**config.mk**
```make
export PLATFORM = ihp-sg13g2
export DESIGN_NAME = mem_arbiter
export DESIGN_NICKNAME = d
export VERILOG_FILES = /design/src/rtl/mem_arbiter_pkg.sv /design/src/rtl/mem_arbiter.sv
export SDC_FILE = /design/constraint.sdc
export NUM_CORES = 1
export LEC_CHECK = 0
export BUFFER_PORTS_ARGS = -buffer_cell sg13g2_buf_2
export CAP_MARGIN = 20
export CORE_MARGIN = 20
export CORE_UTILIZATION = 44
export CTS_CLUSTER_DIAMETER = 200
export DETAILED_ROUTE_END_ITERATION = 8
export HOLD_SLACK_MARGIN = 0.08
export PLACE_DENSITY = 0.76
export SLEW_MARGIN = 20
export SYNTH_ARGS = -nofsm -noshare
export SYNTH_HDL_FRONTEND = slang
export SYNTH_SLANG_ARGS = --single-unit
```
**constraint.sdc**
```tcl
create_clock -name clock -period 1.4 [get_ports clock]
set_clock_uncertainty 0.2 [all_clocks]
set_input_delay 0.21 -clock clock [delete_from_list [all_inputs] [get_ports clock]]
set_output_delay 0.21 -clock clock [all_outputs]
set_load 0.02 [all_outputs]
```
**src/rtl/mem_arbiter_pkg.sv**
```systemverilog
// rtl/mem_arbiter_pkg.sv - shared widths, FSM encoding and latched-access record for the IF/MEM RAM arbiter
package mem_arbiter_pkg;

   localparam int ADDR_W = 8;
   localparam int DATA_W = 8;

   typedef enum logic [1:0] {
      ST_IDLE   = 2'd0,
      ST_ACCESS = 2'd1,
      ST_RESP   = 2'd2
   } arb_state_t;

   // Everything the FSM freezes at grant time so requesters may change or drop inputs mid-access
   typedef struct packed {
      logic              gnt_mem;
      logic              we;
      logic [ADDR_W-1:0] addr;
      logic [DATA_W-1:0] wdata;
   } access_t;

endpackage

```
**src/rtl/mem_arbiter.sv**
```systemverilog
// rtl/mem_arbiter.sv - arbitrates IF fetches and MEM loads/stores onto one single-port RAM
module mem_arbiter
   import mem_arbiter_pkg::*;
#(
   parameter int WAIT_CYCLES = 1,
   parameter int MAX_MEM_RUN = 3
)
(
   input  logic              clock,
   input  logic              reset_n,
   input  logic              if_req,
   input  logic [ADDR_W-1:0] if_addr,
   output logic              if_ack,
   output logic [DATA_W-1:0] if_rdata,
   input  logic              mem_req,
   input  logic              mem_we,
   input  logic [ADDR_W-1:0] mem_addr,
   input  logic [DATA_W-1:0] mem_wdata,
   output logic              mem_ack,
   output logic [DATA_W-1:0] mem_rdata,
   output logic              ram_en,
   output logic              ram_we,
   output logic [ADDR_W-1:0] ram_addr,
   output logic [DATA_W-1:0] ram_wdata,
   input  logic [DATA_W-1:0] ram_rdata,
   output logic              stall_if,
   output logic              stall_mem
);

   localparam int WAIT_W = (WAIT_CYCLES > 0) ? $clog2(WAIT_CYCLES + 1) : 1;
   localparam int RUN_W  = (MAX_MEM_RUN > 0) ? $clog2(MAX_MEM_RUN + 1) : 1;
   localparam logic [WAIT_W-1:0] WAIT_INIT = WAIT_W'(WAIT_CYCLES);
   localparam logic [RUN_W-1:0]  RUN_MAX   = RUN_W'(MAX_MEM_RUN);

   arb_state_t        state;
   arb_state_t        state_nx;
   access_t           cur;
   logic [WAIT_W-1:0] wait_cnt;
   logic [RUN_W-1:0]  mem_run_cnt;
   logic              any_req;
   logic              grant_mem;

   // MEM wins unless it has already taken MAX_MEM_RUN grants in a row while IF was waiting
   function automatic logic pick_mem(input logic if_r, input logic mem_r,
                                     input logic [RUN_W-1:0] run);
      return mem_r && !(if_r && (run == RUN_MAX));
   endfunction

   assign any_req   = if_req | mem_req;
   assign grant_mem = pick_mem(if_req, mem_req, mem_run_cnt);

   always_ff @(posedge clock or negedge reset_n) begin
      if (!reset_n) begin
         state <= ST_IDLE;
      end else begin
         state <= state_nx;
      end
   end

   always_comb begin
      state_nx = state;
      case (state)
         ST_IDLE:   if (any_req) state_nx = ST_ACCESS;
         ST_ACCESS: if (wait_cnt == '0) state_nx = ST_RESP;
         ST_RESP:   state_nx = ST_IDLE;
         default:   state_nx = ST_IDLE;
      endcase
   end

   always_ff @(posedge clock or negedge reset_n) begin
      if (!reset_n) begin
         cur         <= '0;
         wait_cnt    <= '0;
         mem_run_cnt <= '0;
         if_rdata    <= '0;
         mem_rdata   <= '0;
      end else begin
         case (state)
            ST_IDLE: begin
               if (any_req) begin
                  cur.gnt_mem <= grant_mem;
                  cur.we      <= grant_mem & mem_we;
                  cur.addr    <= grant_mem ? mem_addr : if_addr;
                  cur.wdata   <= grant_mem ? mem_wdata : '0;
                  wait_cnt    <= WAIT_INIT;
               end
               // With if_req high a non-MEM grant is always an IF grant, which ends the run
               if (!if_req || !grant_mem) begin
                  mem_run_cnt <= '0;
               end else if (mem_run_cnt != RUN_MAX) begin
                  mem_run_cnt <= mem_run_cnt + 1'b1;
               end
            end
            ST_ACCESS: begin
               if (wait_cnt != '0) begin
                  wait_cnt <= wait_cnt - 1'b1;
               end else if (cur.gnt_mem) begin
                  mem_rdata <= ram_rdata;
               end else begin
                  if_rdata <= ram_rdata;
               end
            end
            default: ;
         endcase
      end
   end

   always_comb begin
      if_ack    = 1'b0;
      mem_ack   = 1'b0;
      ram_en    = 1'b0;
      ram_we    = 1'b0;
      ram_addr  = '0;
      ram_wdata = '0;
      case (state)
         ST_ACCESS: begin
            ram_en    = 1'b1;
            ram_addr  = cur.addr;
            ram_we    = cur.we;
            ram_wdata = cur.we ? cur.wdata : '0;
         end
         ST_RESP: begin
            if_ack  = ~cur.gnt_mem;
            mem_ack = cur.gnt_mem;
         end
         default: ;
      endcase
   end

   assign stall_if  = if_req & ~if_ack;
   assign stall_mem = mem_req & ~mem_ack;

endmodule

```
==> results.md, run 1 <==
- Fmax: 738 MHz
- Gpl congestion: 0.543
- Post-synthesis sequential area ratio: 56.0%
- Unique cell type count in the Yosys netlist: 23
- Hold Vio Cnt, Final: 0
- Final Worst Setup Slack: 0.0457 ns
- Post-layout net count: 350
- Vias per inst: 5.71
- Max-fanout violation count: 0
- Status: finished, final reports clean
- Antenna cells: 0
- Rows: 22
- Via count: 1,781
- Clock Path Buffers: 2
- Mapped cell area: 3410 sq um
- Largest net degree at the start of global routing: 9
- Overflow after GRT: 0
- CP required: 0.99 ns
- Worst Hold Slack: 0.0835 ns
- Critical path's top delay family: buffers and inverters
- Aggregate global-route resource usage: 6.87%
- Max_cap viols: 0
- WL/cell: 25.4 microns
- Critical path's largest stage delay: 0.18 ns
- Mux contribution to synthesized area: 8.51%
- Clock sinks: 39
- Syn Nets: 223
- Clock slew at reported path FFs: 0.04 ns
- Chip height: 128 microns
- Final non-filler cell total: 312
- CP arrival: 0.94 ns
- Largest family of logic cells by synthesized area: simple AND/OR/NAND/NOR gates
- WHS Path Cells: 2
- Hold Crit Start: cur[14]$_DFFE_PN0P_
- Global-route wire length before repair: 12,300 microns
- Total CTS buffers: 9
- Post-synthesis compound-gate area fraction: 14.0%
- Buffers on Ports: 74
- Pleak: 191 nW
- RR Endpoint: cur[4]$_DFFE_PN0P_
- CP Max Fanout: 8
- Dpl ws: 0.145 ns
- CP endpoint kind: primary output
- Setup TNS: 0 ns
- Die width: 128 microns
- Final setup viols: 0
- RSZ-0062 raised after global routing: true
- Core area: 7300 sq um
- Initial Utilization: 46.7%
- CTS Root Cell: buf_4
- Dpl hpwl: 6000 microns
- Worst vdd ir: 8.58 mV
- TAP cells: 0
- YS warnings: 1
- Worst-Margin Slew: 0.225 ns
- Buf/Inv on CP: 3
- Drt pass-1 iters: 4
- R2r startpoint: state[0]$_DFFE_PN0P_
- Syn Inst Count: 186
- Most frequent CP cell: buf_2
- Post-synth top flop: dfrbpq_1
- Synth-to-Final Area Change: 42.0%
- Register bit total from synthesis: 39
- Share of layout cells above drive strength 1: 31.7%
- Initial antenna violation count: 0
- Startpoint Class: register
- Mean post-synth cell area: 18.3 sq um
- Simple-Gate Fraction of Synth Area: 15.8%
- Final wirelength: 7920 microns
- HP Class: register to register
- Vias in the first global route: 1,905
- DR iter-0 viols: 66
- Final Slew Violations: 0
- H-tree Lvls: 3
- Skew-Pair Late Insertion Delay: 0.22 ns
- # placed instances: 272
- Antenna-violating nets left: 0
- Pwr dens: 954 nW/um^2
- Worst path cell trace: nor2b_2 -> buf_2 -> buf_4 -> and2_1 -> buf_2
- R2R depth: 5
- DRC viols: 0
- Worst Setup Path Type: register to primary output
- Total power: 4.62 mW
- Slew Limit Headroom: 91.0%
- Slowest CP cell: dfrbpq_1
- Die Area: 16,400 sq um
- Hold EP: cur[14]$_DFFE_PN0P_
- Crit share post-route: 96.7%
- Final critical-path required period: 1.35 ns
- XOR/XNOR share of the synthesized area: 0%
- CTS tree: built
- I/O pin total: 75
- Reg2Reg Setup Slack: 0.12 ns
worst min-delay path, stage by stage, from the launching register on:
cell and delay [ns]:
dfrbpq_1 0.18, a21oi_1 0.04, a21oi_1 0.03
per-layer routing:
metal   global-route usage (%)  routed length [microns]
Metal2                    16.4                     4010
Metal5                       0                        0
Metal3                    11.6                     3740
Metal4                       0                      163
kinds of logic (layout without fill, tap and decap cells):
| kind of cell | after synthesis | in the layout |
|---|---|---|
| mux | 16 | 16 |
| buf+inv | 28 | 154 |
| simple gates | 56 | 56 |
| flops | 39 | 39 |
| compound gates | 47 | 47 |
cell type report:
cell class | instances | area, sq um
multi-input combinational | 119 | 1310
timing repair buffer | 130 | 1400
fill | 366 | 2460
clock inverter | 1 | 5.44
inverter | 14 | 81.6
clock buffer | 9 | 131
sequential | 39 | 1910
synth_stat cells, types with 2 or more instances:
cell type | n | area, sq um
nor2_1 | 4 | 29.0
nand2_1 | 2 | 14.5
mux2_1 | 16 | 290
and2_1 | 28 | 254
o21ai_1 | 19 | 172
nor2b_1 | 4 | 36.3
a21o_1 | 2 | 25.4
buf_1 | 8 | 58.1
dfrbpq_1 | 39 | 1910
nand3_1 | 2 | 18.1
a21oi_1 | 18 | 163
a221oi_1 | 8 | 116
inv_1 | 13 | 70.8
nand4_1 | 9 | 98.0
buf_2 | 6 | 54.4
repair_timing:
item,4_1_cts,5_1_grt
gates cloned,0,0
setup endpoints to repair,10,10
endpoints found under the hold margin,40,0
pin swaps,0,1
hold buffers,28,0
setup buffers,0,2
resized for setup,5,6
sequential cells by signal, indices dropped and copies added, names as in the netlist:
name	count
mem_run_cnt	2
mem_rdata	8
if_rdata	8
state	2
wait_cnt	1
cur	18
worst max path at each step:
stage,from,to,slack (ns),cells past startpoint
after floorplan,state[0]$_DFFE_PN0P_,ram_wdata[0],0.18,4
after global placement,state[1]$_DFFE_PN0P_,ram_addr[3],0.18,5
after detailed placement,state[0]$_DFFE_PN0P_,cur[4]$_DFFE_PN0P_,0.14,5
after CTS,state[0]$_DFFE_PN0P_,ram_wdata[7],0.01,5
after global routing,state[0]$_DFFE_PN0P_,ram_wdata[4],-0.04,5
final,state[0]$_DFFE_PN0P_,ram_addr[3],0.05,5
power breakdown:
part	switching (mW)	internal [mW]
Clock	0.237	0.237
Combinational	0.880	0.815
Sequential	0.202	2.25
Total	1.32	3.30
cells in the final DEF, fill, tap and decap left out, types with 3 or more instances in the layout:
| master | netlist | layout |
|---|---|---|
| a221oi_1 | 8 | 8 |
| inv_1 | 13 | 14 |
| buf_2 | 6 | 78 |
| nand4_1 | 9 | 9 |
| and2_1 | 28 | 26 |
| a21oi_1 | 18 | 18 |
| buf_8 | 0 | 3 |
| mux2_1 | 16 | 16 |
| dfrbpq_1 | 39 | 38 |
| buf_4 | 0 | 11 |
| dlygate4sd3_1 | 0 | 28 |
| o21ai_1 | 19 | 19 |
| buf_1 | 8 | 19 |
| nor2_1 | 4 | 4 |
| nor2b_1 | 4 | 4 |
stage by stage:
| stage | utilization (%) | instance area [sq um] |
|---|---|---|
| after floorplan | - | 3410 |
| after global placement | 57.1 | 4170 |
| after detailed placement | 57.1 | 4170 |
| after CTS | 65.4 | 4780 |
| after global routing | 66.3 | 4840 |
| final | 66.3 | 4840 |
Note: power is estimated with default switching activity, not from simulation.
==> inputs of run 2 (changes only) <==
CORE_UTILIZATION = 37   (was 44)
PLACE_DENSITY = 0.66   (was 0.76)
==> run 2 against run 1 <==
Compared with the run above: utilization fell by 11 points; critical path type unchanged; routed wire length increased by 3.3%; global-route usage decreased by 0.65 points.
==> results.md, run 2 (synthesis gave the netlist of run 1 again) <==
- Clock Path Buffers: 2
- Global-route wire length before repair: 12,300 microns
- Max-fanout violation count: 0
- Via count: 1,704
- H-tree Lvls: 3
- Antenna-violating nets left: 0
- Vias in the first global route: 1,933
- Status: finished, final reports clean
- Aggregate global-route resource usage: 6.22%
- Pwr dens: 954 nW/um^2
- Die Area: 18,500 sq um
- CP required: 0.99 ns
- Post-layout net count: 351
- Dpl hpwl: 6030 microns
- HP Class: register to register
- DRC viols: 0
- Final critical-path required period: 1.34 ns
- Metal3 wire length: 3950 microns
- Final Slew Violations: 0
- Core area: 8670 sq um
- Fmax: 746 MHz
- Setup TNS: 0 ns
- Commonest non-fill, non-tap cell in the layout: buf_2
- Slew Limit Headroom: 90.5%
- Chip height: 136 microns
- CP Max Fanout: 4
- Rows: 24
- Startpoint Class: register
- Vias per inst: 5.44
- Buffers on Ports: 74
- Initial antenna violation count: 0
- Largest net degree at the start of global routing: 9
- Hold Vio Cnt, Final: 0
- Antenna cells: 0
- Top Metal Used: Metal4
- Final wirelength: 8170 microns
- Max_cap viols: 0
- Drt pass-1 iters: 4
- WL/cell: 26.1 microns
- Final design utilization: 55.5%
- I/O pin total: 75
- Total CTS buffers: 9
- Worst Setup Path Type: register to primary output
- Metal2 WL: 4160 microns
- Clock sinks: 39
- DR iter-0 viols: 56
- Pleak: 274 nW
- Slowest CP cell: dfrbpq_2
- Worst vdd ir: 5.84 mV
- Biggest register: cur
- Final setup viols: 0
- Largest regs: cur x18, if_rdata x8, mem_rdata x8
- CTS Root Cell: buf_4
- Worst path cell trace: nor2b_2 -> and2_2 -> buf_2 -> and2_1 -> buf_8
- Number of flip-flops in the largest register: 18
- Worst-Margin Slew: 0.238 ns
- # placed instances: 270
- RSZ-0062 raised after global routing: true
- Critical path's largest stage delay: 0.19 ns
- Die width: 136 microns
- Overflow after GRT: 0
- Most frequent cells in the layout: 81 x buf_2, 37 x dfrbpq_1, 28 x dlygate4sd3_1
- CTS tree: built
- Initial Utilization: 39.4%
- Crit share post-route: 95.8%
- Final non-filler cell total: 313
- Synth-to-Final Area Change: 41.0%
- Worst Hold Slack: 0.0851 ns
- Gpl congestion: 0.556
- CP arrival: 0.93 ns
- Share of layout cells above drive strength 1: 31.3%
- Metal4 routed WL: 73 microns
- Clock slew at reported path FFs: 0.04 ns
- CP endpoint kind: primary output
- Skew-Pair Late Insertion Delay: 0.22 ns
- TAP cells: 0
[run 2: power by group]
group,switching (mW),internal [mW]
registers,0.200,2.25
logic,0.878,0.783
clock network,0.239,0.237
[run 2: path summary, 6_finish.rpt]
| kind | startpoint | to | slack, ns | cells past startpoint |
|---|---|---|---|---|
| setup reg to reg | state[0]$_DFFE_PN0P_ | mem_rdata[7]$_DFFE_PN0P_ | 0.16 | 5 |
| hold / removal | cur[14]$_DFFE_PN0P_ | cur[14]$_DFFE_PN0P_ | 0.09 | 2 |
| min in group asynchronous | reset_n | cur[11]$_DFFE_PN0P_ | 0.39 | 2 |
| max in group asynchronous | reset_n | mem_rdata[3]$_DFFE_PN0P_ | 0.24 | 4 |
| hold reg to reg | cur[14]$_DFFE_PN0P_ | cur[14]$_DFFE_PN0P_ | 0.09 | 2 |
| setup / recovery | state[0]$_DFFE_PN0P_ | ram_wdata[3] | 0.06 | 5 |
[run 2: metal layers]
layer	vias to the layer above	global-route usage, %
Metal1	929	-
Metal2	761	14.6
Metal3	14	10.7
Metal4	0	0
Metal5	-	0
[run 2: cell type report]
type	instances	area, sq um
Fill cell	482	3860
Clock inverter	1	5.44
Multi-Input combinational cell	119	1310
Sequential cell	39	1910
Inverter	14	81.6
Timing Repair Buffer	131	1370
Clock buffer	9	131
[run 2: stage by stage]
stage / cell area [sq um] / setup WS (ns) / power, mW
floorplan: 3410 / 0.178 / 3.43
global placement: 4150 / 0.139 / 4.03
detailed placement: 4150 / 0.0818 / 4.06
CTS: 4780 / 0.0262 / 4.62
global route: 4810 / -0.0258 / 4.83
finish: 4810 / 0.0593 / 4.59
[run 2: what timing repair did]
item                       in CTS  in global routing
setup buffers                   3                  2
hold endpoints to repair       39                  0
hold buffers                   28                  0
setup endpoints to repair      16                 18
pin swaps                       1                  1
gates resized for setup         2                  3
[run 2: critical path, delay by kind of cell (launching register included)]
kind,cells,cell delay (ns)
DFF,1,0.19
and+or+nand+nor,3,0.36
buffers and inverters,2,0.17
==> inputs of run 3 (changes only) <==
CORE_ASPECT_RATIO = 2   (was not set)
==> run 3 against run 2 <==
Compared with the run above: the flow now finishes with violations (setup timing); sequential share of layout area fell by 0.92 points; routed wire length fell by 2.4%; first-iteration DRC count rose by 36%; sequential power barely moved; non-clock buffer count did not move; setup slack got worse by 0.061 ns; highest routed layer unchanged; clock-buffer cell count did not move; critical endpoint is now ram_wdata[7]; critical path type unchanged.
==> results.md, run 3 (synthesis gave the netlist of run 1 again) <==
- Status: complete, but fails checks
- Failing checks: setup timing
- Clock Path Buffers: 2
- Gpl congestion: 0.536
- CP required: 0.99 ns
- Share of layout cells above drive strength 1: 30.0%
- CP arrival: 0.99 ns
- Largest regs: cur x18, if_rdata x8, mem_rdata x8
- Drt pass-1 iters: 4
- Max_cap viols: 0
- CP endpoint kind: primary output
- Pwr dens: 963 nW/um^2
- Multi-input gate area: 1310 sq um
- Skew-Pair Late Insertion Delay: 0.22 ns
- Core area: 8950 sq um
- Hold Crit Start: cur[8]$_DFFE_PN0P_
- Most frequent cells in the layout: 71 x buf_2, 38 x dfrbpq_1, 28 x and2_1, 28 x dlygate4sd3_1, 23 x buf_1
- Dpl ws: 0.132 ns
- CTS Root Cell: buf_4
- Vias per inst: 5.52
- Layout fillers: 503
- RSZ-0062 raised after global routing: true
- Commonest non-fill, non-tap cell in the layout: buf_2
- Reg2Reg Setup Slack: 0.14 ns
- Clock sinks: 39
- Biggest register: cur
- I/O pin total: 75
- R2R depth: 5
- DR iter-0 viols: 76
- Final Slew Violations: 0
- Initial antenna violation count: 0
- Dpl hpwl: 6160 microns
- Crit share post-route: 100%
- Final setup viols: 1
- Aggregate global-route resource usage: 6.10%
- CP Max Fanout: 8
- WL/cell: 25.5 microns
- Startpoint Class: register
- Hold Vio Cnt, Final: 0
- Global-route wire length before repair: 12,200 microns
- Worst vdd ir: 8.39 mV
- Via count: 1,728
- HP Class: register to register
- Initial Utilization: 38.1%
- Worst Setup Path Type: register to primary output
- Final Worst Setup Slack: -0.00133 ns
- Max-fanout violation count: 0
- Largest net degree at the start of global routing: 9
- Die width: 108 microns
- Clock slew at reported path FFs: 0.04 ns
- TAP cells: 0
- Final design utilization: 54.9%
- Chip height: 176 microns
- Vias in the first global route: 1,760
- Critical Path End: ram_wdata[7]
- Total CTS buffers: 9
- R2r startpoint: state[0]$_DFFE_PN0P_
- Pleak: 290 nW
- Antenna cells: 0
- RR Endpoint: cur[2]$_DFFE_PN0P_
- CP Launch Point: state[0]$_DFFE_PN0P_
- CTS tree: built
- Slew Limit Headroom: 90.6%
- DRC viols: 0
- Final critical-path required period: 1.40 ns
- Number of flip-flops in the largest register: 18
- Buffers on Ports: 74
- Die Area: 19,000 sq um
- Antenna-violating nets left: 0
- Synth-to-Final Area Change: 44.1%
- Post-layout net count: 351
- Rows: 35
- Final wirelength: 7970 microns
- Fmax: 714 MHz
- Overflow after GRT: 0
- Worst-Margin Slew: 0.235 ns
- Sequential cell area: 1910 sq um
- H-tree Lvls: 3
## run 3: report_power, final
group	total, mW	switching [mW]	internal, mW
clock	0.476	0.238	0.237
combinational	1.83	0.899	0.927
sequential	2.43	0.187	2.25
total	4.74	1.33	3.41
## run 3: through the flow
stage          cells  hold WS [ns]  power, mW   TNS, ns  instance area (sq um)
6_report         313        0.0856       4.74  -0.00133                   4920
3_3_place_gp     271        0.0764       4.03         0                   4150
3_5_place_dp     271        0.0765       4.05         0                   4150
4_1_cts          311        0.0887       4.61   -0.0143                   4770
5_1_grt          313         0.104       5.01    -0.504                   4920
2_1_floorplan    186        0.0602       3.43         0                   3410
## run 3: cell type report
| type | count | area share, % |
|---|---|---|
| Clock buffer | 9 | 2.66 |
| Clock inverter | 1 | 0.111 |
| Inverter | 14 | 1.66 |
| Multi-Input combinational cell | 119 | 26.6 |
| Sequential cell | 39 | 38.9 |
| Timing Repair Buffer | 131 | 30.1 |
## run 3: critical path, cell delays in order, from the launching register on
cell and delay, ns:
dfrbpq_1 0.19, nor2b_2 0.16, and2_1 0.14, buf_8 0.09, and2_1 0.11, buf_8 0.08
## run 3: worst min-delay path by stage
stage,end,depth (start not counted)
detailed placement,cur[15]$_DFFE_PN0P_,2
finish,cur[8]$_DFFE_PN0P_,2
CTS,cur[8]$_DFFE_PN0P_,2
global placement,cur[11]$_DFFE_PN0P_,2
global route,cur[12]$_DFFE_PN0P_,4
floorplan,cur[10]$_DFFE_PN0P_,2
## run 3: per-layer routing
layer   up-vias  track usage (%)  routed length, microns
Metal1      937                -                       -
Metal2      752             17.5                    4920
Metal3       39             7.87                    2860
Metal4        0                0                     192
Metal5        -                0                       0
## run 3: timing repair
action                                  CTS  global route
setup buffers                             2             2
gates cloned                              0             0
hold buffers                             28             0
pin swaps                                 0             4
resized for setup                         4            12
hold endpoints to repair                 37             0
endpoints found under the setup margin   12            12
